File: config.mk
export PLATFORM = ihp-sg13g2
export DESIGN_NAME = demod_frame_rx
export DESIGN_NICKNAME = d
export VERILOG_FILES = /design/src/rtl/mod_demod_pkg.sv /design/src/rtl/frame_out_buf.sv /design/src/rtl/demod_frame_rx.sv
export SDC_FILE = /design/constraint.sdc
export NUM_CORES = 1
export LEC_CHECK = 0
export BUFFER_PORTS_ARGS = -buffer_cell sg13g2_buf_2
export CORE_UTILIZATION = 45
export CTS_CLUSTER_SIZE = 7
export DETAILED_ROUTE_END_ITERATION = 8
export GPL_TIMING_DRIVEN = 0
export PLACE_DENSITY = 0.67
export SLEW_MARGIN = 10
export SYNTH_ARGS = -nofsm -noshare
export SYNTH_HDL_FRONTEND = slang
export SYNTH_HIERARCHICAL = 1
export SYNTH_SLANG_ARGS = --single-unit
File: constraint.sdc
create_clock -name clk -period 2.1 [get_ports clk]
set_input_delay 0.42 -clock clk [delete_from_list [all_inputs] [get_ports clk]]
set_output_delay 0.42 -clock clk [all_outputs]
set_load 0.03 [all_outputs]
File: src/rtl/mod_demod_pkg.sv
// Shared types and defaults for the mod/demod serial framing blocks.
// The receiver FSM states and default frame geometry live here.
package mod_demod_pkg;

    typedef enum logic [1:0] {
        HUNT   = 2'd0,
        DATA   = 2'd1,
        PARITY = 2'd2
    } rx_state_t;

    localparam int          FRAME_W_DEF  = 21;
    localparam logic [7:0]  PREAMBLE_DEF = 8'hA5;
    localparam int          CNT_W        = 5;

endpackage

File: src/rtl/frame_out_buf.sv
// Single-entry valid/ready holding register for received frames.
// A new frame overwrites only when the slot is empty or being drained this cycle.
module frame_out_buf #(
    parameter int FRAME_W = 21
) (
    input  logic               clk,
    input  logic               rst,
    input  logic               load_valid,
    input  logic [FRAME_W-1:0] load_data,
    input  logic               frame_ready,
    output logic [FRAME_W-1:0] frame_out,
    output logic               frame_valid,
    output logic               overrun
);

    logic consume;

    assign consume = frame_valid & frame_ready;

    always_ff @(posedge clk or posedge rst) begin
        if (rst) begin
            frame_out   <= '0;
            frame_valid <= 1'b0;
            overrun     <= 1'b0;
        end else begin
            overrun <= 1'b0;
            if (load_valid) begin
                if (!frame_valid || consume) begin
                    frame_out   <= load_data;
                    frame_valid <= 1'b1;
                end else begin
                    // Slot full and not draining: keep the older frame.
                    overrun <= 1'b1;
                end
            end else if (consume) begin
                frame_valid <= 1'b0;
            end
        end
    end

endmodule

File: src/rtl/demod_frame_rx.sv
// Serial frame receiver: hunts for a preamble, collects an MSB-first payload,
// checks even parity and hands good frames to a single-entry output buffer.
//
// state  | meaning
// HUNT   | shifting bits looking for the preamble
// DATA   | collecting FRAME_W payload bits
// PARITY | waiting for the even-parity bit
module demod_frame_rx
    import mod_demod_pkg::*;
#(
    parameter int               FRAME_W  = FRAME_W_DEF,
    parameter int               PRE_W    = 8,
    parameter logic [PRE_W-1:0] PREAMBLE = PREAMBLE_DEF
) (
    input  logic               clk,
    input  logic               rst,
    input  logic               bit_in,
    input  logic               bit_valid,
    output logic [FRAME_W-1:0] frame_out,
    output logic               frame_valid,
    input  logic               frame_ready,
    output logic               parity_err,
    output logic               overrun
);

    rx_state_t          state, state_nx;
    logic [PRE_W-1:0]   pre_reg, pre_nx, pre_shift;
    logic [FRAME_W-1:0] payload, payload_nx;
    logic [CNT_W-1:0]   bit_cnt, cnt_nx;
    logic               par_err_nx;
    logic               load_good;

    assign pre_shift = {pre_reg[PRE_W-2:0], bit_in};

    always_ff @(posedge clk or posedge rst) begin
        if (rst) begin
            state      <= HUNT;
            pre_reg    <= '0;
            payload    <= '0;
            bit_cnt    <= '0;
            parity_err <= 1'b0;
        end else begin
            state      <= state_nx;
            pre_reg    <= pre_nx;
            payload    <= payload_nx;
            bit_cnt    <= cnt_nx;
            parity_err <= par_err_nx;
        end
    end

    always_comb begin
        state_nx   = state;
        pre_nx     = pre_reg;
        payload_nx = payload;
        cnt_nx     = bit_cnt;
        par_err_nx = 1'b0;
        load_good  = 1'b0;
        if (bit_valid) begin
            case (state)
                HUNT: begin
                    pre_nx = pre_shift;
                    if (pre_shift == PREAMBLE) begin
                        state_nx = DATA;
                        cnt_nx   = '0;
                    end
                end
                DATA: begin
                    payload_nx = {payload[FRAME_W-2:0], bit_in};
                    if (bit_cnt == CNT_W'(FRAME_W - 1)) begin
                        state_nx = PARITY;
                    end else begin
                        cnt_nx = bit_cnt + 1'b1;
                    end
                end
                PARITY: begin
                    state_nx = HUNT;
                    pre_nx   = '0;
                    // Even parity: payload XOR parity bit must be zero.
                    if (^{payload, bit_in}) begin
                        par_err_nx = 1'b1;
                    end else begin
                        load_good = 1'b1;
                    end
                end
                default: begin
                    state_nx = HUNT;
                    pre_nx   = '0;
                end
            endcase
        end
    end

    frame_out_buf #(
        .FRAME_W (FRAME_W)
    ) u_frame_out_buf (
        .clk         (clk),
        .rst         (rst),
        .load_valid  (load_good),
        .load_data   (payload),
        .frame_ready (frame_ready),
        .frame_out   (frame_out),
        .frame_valid (frame_valid),
        .overrun     (overrun)
    );

endmodule

---- After elaboration in Yosys (flattened, before gate mapping) ----
Index checks and enable logic that the tools add are counted.
word-level totals
  word-level logic and storage cells ...... 49
  register bits after elaboration ......... 59
cells by class
  multiplexer cells ....................... 18
  $add $sub $neg .......................... 1
  bitwise logic cells ..................... 2
  reduce and logical (&&, ||, !) cells .... 12
  eq/ne operators ......................... 8
operators by type and width
  cell                                                                     count
  22-bit XOR reduction                                                     1
  7-bit one-hot mux with 2 select lines                                    1
  1-bit 2-to-1 mux                                                         11
  5-bit 2-to-1 mux                                                         2
  5-bit one-hot mux with 2 select lines                                    1
  8-bit equality test, second input constant                               1
  2-bit AND reduction                                                      4
  2-bit inequality test, second input constant                             3
  5-bit by 1-bit adder with 5-bit output, second input constant            1
  5-bit equality test, second input constant                               1
  2-bit 2-to-1 mux                                                         2
  2-bit one-hot mux with 2 select lines                                    1
  4-bit AND reduction                                                      1
  2-bit nonzero test                                                       2
  3-bit AND reduction                                                      1
  2-bit by 1-bit equality test with 1-bit output, second input constant    1
  2-bit equality test, second input constant                               1
  2-bit zero test                                                          1
  2-bit by 1-bit inequality test with 1-bit output, second input constant  1
  1-bit bitwise AND                                                        1
  1-bit zero test                                                          1
  1-bit logical OR                                                         1
  1-bit NOT                                                                1

---- Longest topological paths before layout ----
Gate-level depths: netlist of run 1.
  depth after elaboration ................. 6
  gate-level depth with buffers ........... 8
  mapped depth without buffers ............ 7

---- Hierarchy ----
Netlist of run 1, hierarchy kept.
modules (own cells, without submodules)
  module          area each (um^2)  instances  sequential area each (um^2)  cells each
  demod_frame_rx  3138.6            1          1763.6                       151
  frame_out_buf   1607.6            1          1126.7                       52

---- Worst setup path after synthesis of run 1 ----
Ideal clock, no wire load.
  kind .................................... in2reg
  start ................................... input bit_in
  end ..................................... register u_frame_out_buf.frame_out[0]
  library setup time ...................... 122 ps
  stages on the path ...................... 8
  arrival ................................. 1364 ps
  path slack .............................. 613 ps
  path buffers ............................ 1
  path through ............................ xnor2_1 -> xnor2_1 -> xnor2_1 -> xnor2_1 -> mux2_1 -> nand2_2 -> buf_8 -> mux2_1
between the ends
  cells in the longest elaborated chain, start to end .. 5
ends and longest elaborated chain
  what                                  line                  source
  start: declaration                    demod_frame_rx.sv:17  input logic bit_in,
  22-bit XOR reduction                  demod_frame_rx.sv:79  if (^{payload, bit_in}) begin
  1-bit 2-to-1 mux                      demod_frame_rx.sv:79
  1-bit 2-to-1 mux                      demod_frame_rx.sv:59  case (state)
  1-bit 2-to-1 mux                      demod_frame_rx.sv:58  if (bit_valid) begin
  named net load_good                   demod_frame_rx.sv:31  logic load_good;
  2-bit AND reduction (no source line)  --
  end signal: assignment                frame_out_buf.sv:29   frame_out <= load_data;
  end: declaration                      frame_out_buf.sv:11   output logic [FRAME_W-1:0] frame_out,
The timed path passes the listed nets, and every way through them passes these cells.
A chain may end at the register's enable or synchronous reset.

---- Worst setup path after layout of run 1 ----
  start ................................... register payload[3]
  end ..................................... register u_frame_out_buf.frame_out[20]
between the ends
  cells in the longest elaborated chain, start to end .. 5
ends and longest elaborated chain
  what                                  line                  source
  start: declaration                    demod_frame_rx.sv:28  logic [FRAME_W-1:0] payload, payload_nx;
  start signal: assignment              demod_frame_rx.sv:45  payload <= payload_nx;
  22-bit XOR reduction                  demod_frame_rx.sv:79
  1-bit 2-to-1 mux                      demod_frame_rx.sv:79
  1-bit 2-to-1 mux                      demod_frame_rx.sv:59
  1-bit 2-to-1 mux                      demod_frame_rx.sv:58
  named net load_good                   demod_frame_rx.sv:31
  2-bit AND reduction (no source line)  --
The timed path passes the listed nets, and every way through them passes these cells.

==> results.toml, run 1 <==
[run_status]
status = "finished, violations left"
violations = "fanout limit"

[floorplanning]
die_area_um2 = 19000
fp.coreArea_um2 = 10000
ios = 29
die-width_um = 138
initial_utilization_pct = 47.2
nWellTaps = 0
fp-row-count = 26
die-height_um = 138

[layout]
area.growth.synth_to_final_pct = 16.4
fill_cells = 508
finish.utilization_pct = 55.0
ff_latch_area_um2 = 2890
multi_input_area_um2 = 1650
nets = 270
diodes = 0
drive_gt1_share_pct = 20.5

[yosys]
synth_common_cells = "dfrbpq_1, mux2_1, xnor2_1"
synth-main-ff-cell = "dfrbpq_1"
synth_area_leaders = "dfrbpq_1, mux2_1, xnor2_1"
synth-seq-cells = 59
synth_cell_type_count = 25
synth.avg_cell_area_um2 = 23.4
synth_top_cell_by_area = "dfrbpq_1"
netlist_area_um2 = 4750
synth_nets = 208
synthMostInstantiatedCell = "dfrbpq_1"
syn_inst = 203
ys_seq_area_share_pct = 60.9
ys_warn_count = 4
yosys.area.top_type_share_pct = 60.9

[power]
irDropWorstVdd_v = 0.00472
p_int_mw = 2.27
total_leakage_power_nw = 323
p_per_area_nw_per_um2 = 488
power_frac_clock_pct = 33.0
pwr-share-seq_pct = 60.7
swShare_pct = 15.8
power_frac_comb_pct = 6.4
p_sw_mw = 0.427

[clock_tree]
htreeDepth = 4
hold_buffers = 0
numCtsBuffers = 17
clk_pin_slew_ps = 30
clock-sinks = 59
cts_tree = "built"
cts_setup_buffers = 0
clockBufferDepth = 2
cts_resized = 0
cts_root_buffer = "buf_4"
clkLatencyLatePin_ps = 320

[grt]
gr-total-overflow = 0
grt_pass1_vias = 1723
grt_max_degree = 17
grt_use_total_pct = 5.38
antenna_found_initial = 0
grt_pass1_wl_um = 11200

[critical_path]
cp.required_ps = 2300
reg2reg_depth = 9
worstReg2RegEnd = "u_frame_out_buf/frame_out[20]"
critPathArrivalTime_ps = 1890
critPathKind = "reg -> reg"
slowest_delay_ps = 220
cp_common_cell = "xnor2_1"
critical_path.cell_chain = "xor2_1, xnor2_1, xnor2_1, xnor2_1, mux2_1, nand2_2, buf_8, buf_1, mux2_1"
rrSetupSlack_ps = 420
cp-end-kind = "register"
critical_path.slowest_cell = "mux2_1"
crit_path_max_fanout = 8
crit_family = "XOR/XNOR gates"
crit_buf_inv = 2
r2r-start = "payload[3]"
cp-start-kind = "register"

[place]
gp_congestion = 0.450
dpl.hpwl_um = 5090
place.port_buffers = 27

[sta]
grt_setup_unrepaired = "false"
worst_pin_slew_ps = 427
period_share_pct = 80.1
period_needed_ps = 1680
drv_fanout = 1
setup_tns_ps = 0
setup_viol = 0
finalHoldViolCount = 0
maxSlewViolCount = 0
clock_skew_ps = 1.83
relSlewSlack_pct = 83.0
max_clock_freq_mhz = 594

[detailed_routing]
dr.first_iter.drc_count = 65
wl_per_cell_um = 25.6
wirelength_um = 6860
drt.antenna.violating_nets = 0
drtPass1Iterations = 4
dr_total_vias = 1570
routed_via_density = 5.86
remaining_drc_errors = 0

[run]
max-cap-violations = 0

[worst_hold_path]
hp-class = "reg -> reg"
worstHoldStart = "u_frame_out_buf/frame_valid"
whs_path_depth = 2
holdPathEnd = "u_frame_out_buf/overrun"
-- power groups by stage --
stage | clock [mW] | sequential, mW | combinational, mW
after floorplan | 0 | 1.64 | 0.137
after global placement | 0 | 1.65 | 0.158
after detailed placement | 0 | 1.65 | 0.171
after CTS | 0.907 | 1.64 | 0.172
after global routing | 0.951 | 1.64 | 0.192
final | 0.889 | 1.64 | 0.171
-- per-layer routing --
layer	routed length, um	global-route usage, %	part of all wire, %
Metal3	2970	8.37	43
Metal5	0	0	0
Metal2	3840	13.8	56
Metal4	44	0	0.64
-- cells in the final DEF, fill, tap and decap left out --
| cell type | n |
|---|---|
| dfrbpq_1 | 59 |
| mux2_1 | 43 |
| buf_2 | 27 |
| inv_1 | 20 |
| buf_8 | 20 |
| buf_1 | 20 |
| xnor2_1 | 19 |
| a22oi_1 | 7 |
| o21ai_1 | 6 |
| nor2_1 | 6 |
| nand2b_1 | 6 |
| nand2_1 | 5 |
| nor2b_2 | 4 |
| nor2b_1 | 4 |
| nand3_1 | 3 |
| nand4_1 | 3 |
| a21oi_1 | 3 |
| and2_1 | 2 |
| a21o_1 | 2 |
| xor2_1 | 2 |
| nand3b_1 | 1 |
| nor4_1 | 1 |
| a221oi_1 | 1 |
| buf_4 | 1 |
| nand2b_2 | 1 |
| nand2_2 | 1 |
| mux2_2 | 1 |
-- how the worst max path moves through the flow --
| stage | from | end | slack, ps | depth (start not counted) |
|---|---|---|---|---|
| after global routing | payload[3] | u_frame_out_buf/frame_out[0] | 280 | 9 |
| final | payload[3] | u_frame_out_buf/frame_out[20] | 420 | 9 |
| after CTS | payload[3] | u_frame_out_buf/frame_out[11] | 380 | 9 |
| after global placement | bit_in | u_frame_out_buf/frame_out[10] | 420 | 9 |
| after floorplan | bit_in | u_frame_out_buf/frame_out[0] | 610 | 8 |
| after detailed placement | bit_in | u_frame_out_buf/frame_out[10] | 140 | 10 |
-- cell families (layout without fill, tap and decap cells) --
kind of cell              Yosys count  in the layout  share of synthesized area (%)
xor gates and xnor gates           21             21                           6.42
buffers and inverters              23             88                           4.32
DFF                                59             59                           60.9
AOI/OAI and AO/OA                  19             19                           4.16
muxes                              44             44                           16.9
and+or+nand+nor                    37             37                           7.34
-- metrics by stage --
| step | area [um^2] | worst slack (ps) | total power, mW | hold WS [ps] | std cells |
|---|---|---|---|---|---|
| floorplan | 4750 | 613 | 1.78 | 278 | 203 |
| global placement | 4990 | 416 | 1.81 | 281 | 230 |
| detailed placement | 5110 | 137 | 1.82 | 282 | 246 |
| CTS | 5530 | 376 | 2.72 | 283 | 268 |
| global route | 5530 | 281 | 2.79 | 276 | 268 |
| finish | 5530 | 417 | 2.70 | 289 | 268 |
-- final cells by class --
cell class / count / share of cell area [%]
inverters: 15 / 1.48
plain buffers: 8 / 2.23
clock inverters: 5 / 0.492
repair buffers: 43 / 6.53
flip-flops and latches: 59 / 52.3
clock buffers: 17 / 7.09
multi-input cells: 121 / 29.9
-- worst min-delay path, stage by stage, from the launching register on --
cell and delay (ps):
dfrbpq_1 180, nand2b_2 50, nor2_1 30
No activity file was read; power rests on OpenSTA's default activity.
==> run 2: changes to the inputs <==
PLACE_DENSITY = 0.69   (was 0.67)
clock period = 1.53 ns   (was 2.1 ns; I/O delays follow)
==> results.toml, run 2 (synthesized netlist as in run 1, its figures left out) <==
[run_status]
status = "finished, violations left"
violations = "fanout limit"

[grt]
busiest_layer = "Metal2"
grt_pass1_vias = 1732
grt_max_degree = 17
gr-total-overflow = 0
grt_use_metal3_pct = 8.57
grt_pass1_wl_um = 11300
grt_use_total_pct = 5.38
use_metal2_pct = 13.6
grt.metal4_usage_pct = 0
antenna_found_initial = 0

[sta]
max_clock_freq_mhz = 693
timing.final.ws_setup_ps = 87.0
period_share_pct = 94.3
finalHoldViolCount = 0
grt_setup_unrepaired = "false"
setup_viol = 0
drv_fanout = 1
clock_skew_ps = 5.11
relSlewSlack_pct = 83.6
worst_pin_slew_ps = 411
period_needed_ps = 1440
maxSlewViolCount = 0

[clock_tree]
htreeDepth = 4
cts_tree = "built"
clockBufferDepth = 2
clkLatencyLatePin_ps = 330
numCtsBuffers = 17
clock-sinks = 59
clk_pin_slew_ps = 30
cts_root_buffer = "buf_4"

[place]
dpl.cell_count = 246
dpl.hpwl_um = 5120
gp_congestion = 0.454
place_ws_ps = -312
place.port_buffers = 27
place_area_um2 = 5110

[layout]
finish.utilization_pct = 56.5
finalNonFillerCells = 274
area.growth.synth_to_final_pct = 19.6
nets = 276
final_area_um2 = 5680
final_cell_mix = "dfrbpq_1, mux2_1, buf_2"
diodes = 0
ff_latch_area_um2 = 2900
drive_gt1_share_pct = 23.7
layout_commonest_cell = "dfrbpq_1"
multi_input_area_um2 = 1660
fill_cells = 505

[detailed_routing]
dr.first_iter.drc_count = 49
dr_total_vias = 1588
routed_via_density = 5.80
wirelength_um = 6950
remaining_drc_errors = 0
wl_per_cell_um = 25.3
drt.antenna.violating_nets = 0
drtPass1Iterations = 3

[power]
p_sw_mw = 0.585
power_frac_comb_pct = 6.4
p_per_area_nw_per_um2 = 653
total_leakage_power_nw = 315
p_int_mw = 3.12
power_frac_clock_pct = 32.9
irDropWorstVdd_v = 0.00381
swShare_pct = 15.8
pwr-share-seq_pct = 60.7
finalPower_mw = 3.71

[critical_path]
worstReg2RegEnd = "u_frame_out_buf/frame_out[1]"
cp-start-kind = "register"
r2r-start = "payload[7]"
reg2reg_depth = 9
cp.required_ps = 1740
rrSetupSlack_ps = 90
crit_path_max_fanout = 8
critPathKind = "reg -> reg"
cp-end-kind = "register"
critPathArrivalTime_ps = 1650

[run]
max-cap-violations = 0

[floorplanning]
ios = 29
nWellTaps = 0
initial_utilization_pct = 47.2
fp-row-count = 26
fp.coreArea_um2 = 10000
die-height_um = 138
die_area_um2 = 19000
die-width_um = 138

[worst_hold_path]
worstHoldStart = "bit_valid"
holdPathEnd = "state[1]"
hp-class = "in -> reg"
whs_path_depth = 3
## run 2: changes by cell type in the layout (fill, tap and decap cells not counted)
cell / change
dfrbpq_1: -5
dfrbpq_2: +5
buf_1: +3
buf_16: +2
nor2b_1: -2
nor2b_2: +2
buf_8: +1
## run 2: cell type report
class	count	area share, %
Clock inverter	5	0.479
Multi-Input combinational cell	121	29.2
Inverter	15	1.44
Timing Repair Buffer	49	8.75
Buffer	8	2.17
Sequential cell	59	51.1
Clock buffer	17	6.90
## run 2: worst max path at each step
| stage | cells past startpoint | startpoint | endpoint | slack [ps] |
|---|---|---|---|---|
| 2_1_floorplan | 8 | bit_in | u_frame_out_buf/frame_out[0] | 160 |
| 3_3_place_gp | 9 | bit_in | u_frame_out_buf/frame_out[10] | -40 |
| 3_5_place_dp | 10 | bit_in | u_frame_out_buf/frame_out[8] | -310 |
| 4_1_cts | 9 | payload[4] | u_frame_out_buf/frame_out[1] | 9 |
| 5_1_grt | 9 | payload[3] | u_frame_out_buf/frame_out[11] | 1 |
| 6_report | 9 | payload[7] | u_frame_out_buf/frame_out[1] | 90 |
## run 2: what timing repair did
action / CTS / global route
setup endpoints to repair: 16 / 16
pin swaps: 3 / 6
hold buffers: 0 / 0
setup buffers: 1 / 5
gates resized for setup: 10 / 6
## run 2: metrics by stage
stage	hold WS [ps]	TNS, ps
finish	173	0
global route	162	0
detailed placement	283	-4870
floorplan	278	0
CTS	164	0
global placement	280	-685
## run 2: power by group through the flow
stage	clock network (mW)	registers (mW)	logic, mW
CTS	1.25	2.25	0.234
global placement	0	2.27	0.217
detailed placement	0	2.27	0.233
floorplan	0	2.25	0.188
global route	1.31	2.26	0.263
finish	1.22	2.25	0.237
## run 2: worst max-delay path: stages (launching register included)
cell      delay, ps
dfrbpq_1        230
xnor2_1         120
xnor2_1         120
xnor2_1         130
xnor2_1         140
mux2_1          210
nand2_2          70
buf_8            90
buf_16           70
mux2_1          150
## run 2: metal layers
layer | wire length, um | share of wire, %
Metal2 | 3940 | 57
Metal3 | 3000 | 43
Metal4 | 0 | 0
Metal5 | 0 | 0
==> run 3: changes to the inputs <==
PLACE_DENSITY = 0.67   (was 0.69)
clock period = 1.69 ns   (was 1.53 ns; I/O delays follow)
==> results.toml, run 3 (synthesized netlist as in run 1, its figures left out) <==
[critical_path]
crit_start = "payload[3]"
critPathArrivalTime_ps = 1760
cp-start-kind = "register"
r2r-start = "payload[3]"
cp-end-kind = "register"
crit_path_max_fanout = 8
critPathKind = "reg -> reg"
cp.required_ps = 1890

[grt]
grt_max_degree = 17
grt_pass1_vias = 1723
antenna_found_initial = 0
grt_use_total_pct = 5.38
grt_pass1_wl_um = 11200
gr-total-overflow = 0

[detailed_routing]
wl_per_cell_um = 25.5
routed_via_density = 5.81
dr.first_iter.drc_count = 64
wirelength_um = 6870
routed-wl-metal3_um = 2970
remaining_drc_errors = 0
metal2_length_um = 3870
drtPass1Iterations = 4
wl_metal4_um = 27
drt.antenna.violating_nets = 0
dr_total_vias = 1562

[power]
irDropWorstVdd_v = 0.00586
total_leakage_power_nw = 322
p_per_area_nw_per_um2 = 605

[clock_tree]
cts_root_buffer = "buf_4"
clockBufferDepth = 2
cts_tree = "built"
hold_buffers = 0
clk_pin_slew_ps = 30
htreeDepth = 4
clock-sinks = 59
clkLatencyLatePin_ps = 320
numCtsBuffers = 17

[layout]
area.growth.synth_to_final_pct = 16.8
diodes = 0
final_area_um2 = 5540
finalNonFillerCells = 269
multi_input_area_um2 = 1650
final_cell_mix = "dfrbpq_1, mux2_1, buf_2"
layout_commonest_cell = "dfrbpq_1"
nets = 271
finish.utilization_pct = 55.2
fill_cells = 509
ff_latch_area_um2 = 2890
drive_gt1_share_pct = 21.2

[floorplanning]
die_area_um2 = 19000
die-width_um = 138
fp-row-count = 26
initial_utilization_pct = 47.2
nWellTaps = 0
fp.coreArea_um2 = 10000
ios = 29
die-height_um = 138

[sta]
max_clock_freq_mhz = 643
maxSlewViolCount = 0
finalHoldViolCount = 0
worst_pin_slew_ps = 420
relSlewSlack_pct = 83.2
clock_skew_ps = 2.94
period_needed_ps = 1550
grt_setup_unrepaired = "false"
period_share_pct = 92.0
drv_fanout = 1
setup_viol = 0

[run_status]
status = "finished, violations left"
violations = "fanout limit"

[run]
max-cap-violations = 0

[place]
dpl.hpwl_um = 5090
gp_congestion = 0.450
dpl.cell_count = 246
place_area_um2 = 5110
place.port_buffers = 27

[worst_hold_path]
hp-class = "in -> reg"
worstHoldStart = "bit_valid"
-- run 3: cell types whose count changed in the layout (fill, tap and decap cells not counted), sizes merged --
cell  change
buf       -5
-- run 3: timing repair --
item,in CTS,in global routing
setup buffers,0,1
endpoints found under the hold margin,0,0
setup endpoints to repair,16,13
pin swaps,0,2
gates resized for setup,2,1
-- run 3: final timing paths --
path	to	slack [ps]	cells past startpoint
hold reg to reg	u_frame_out_buf/overrun	290	2
hold / removal	state[0]	210	3
setup reg to reg	u_frame_out_buf/frame_out[11]	140	9
min in group asynchronous	payload[16]	430	3
setup / recovery	u_frame_out_buf/frame_out[11]	140	9
max in group asynchronous	u_frame_out_buf/frame_out[15]	930	4
-- run 3: layer usage --
metal / global-route usage [%] / share of wire, %
Metal2: 13.8 / 56
Metal3: 8.37 / 43
Metal4: 0 / 0.39
Metal5: 0 / 0
-- run 3: worst max-delay path: stages (launching register included) --
cell,delay [ps]
dfrbpq_1,210
xor2_1,150
xnor2_1,120
xnor2_1,130
xnor2_1,130
mux2_1,200
nand2_2,70
buf_8,90
buf_2,140
mux2_1,190
-- run 3: final cells by class --
cell class	count	share of cell area (%)
Clock buffer	17	7.07
Sequential cell	59	52.1
Multi-Input combinational cell	121	29.8
Inverter	15	1.47
Clock inverter	5	0.491
Buffer	8	2.23
Timing Repair Buffer	44	6.81
-- run 3: stage by stage --
step	setup slack [ps]	setup TNS, ps	hold slack (ps)	power, mW
finish	136	0	209	3.36
global route	0.909	0	194	3.47
CTS	63.0	0	201	3.38
detailed placement	-191	-2930	282	2.27
global placement	87.9	0	281	2.25
floorplan	285	0	278	2.21
-- run 3: report_power, final --
group	total, mW	switching [mW]	internal, mW
registers	2.04	0.0444	1.99
logic	0.216	0.103	0.114
clock network	1.10	0.385	0.719
total	3.36	0.532	2.82
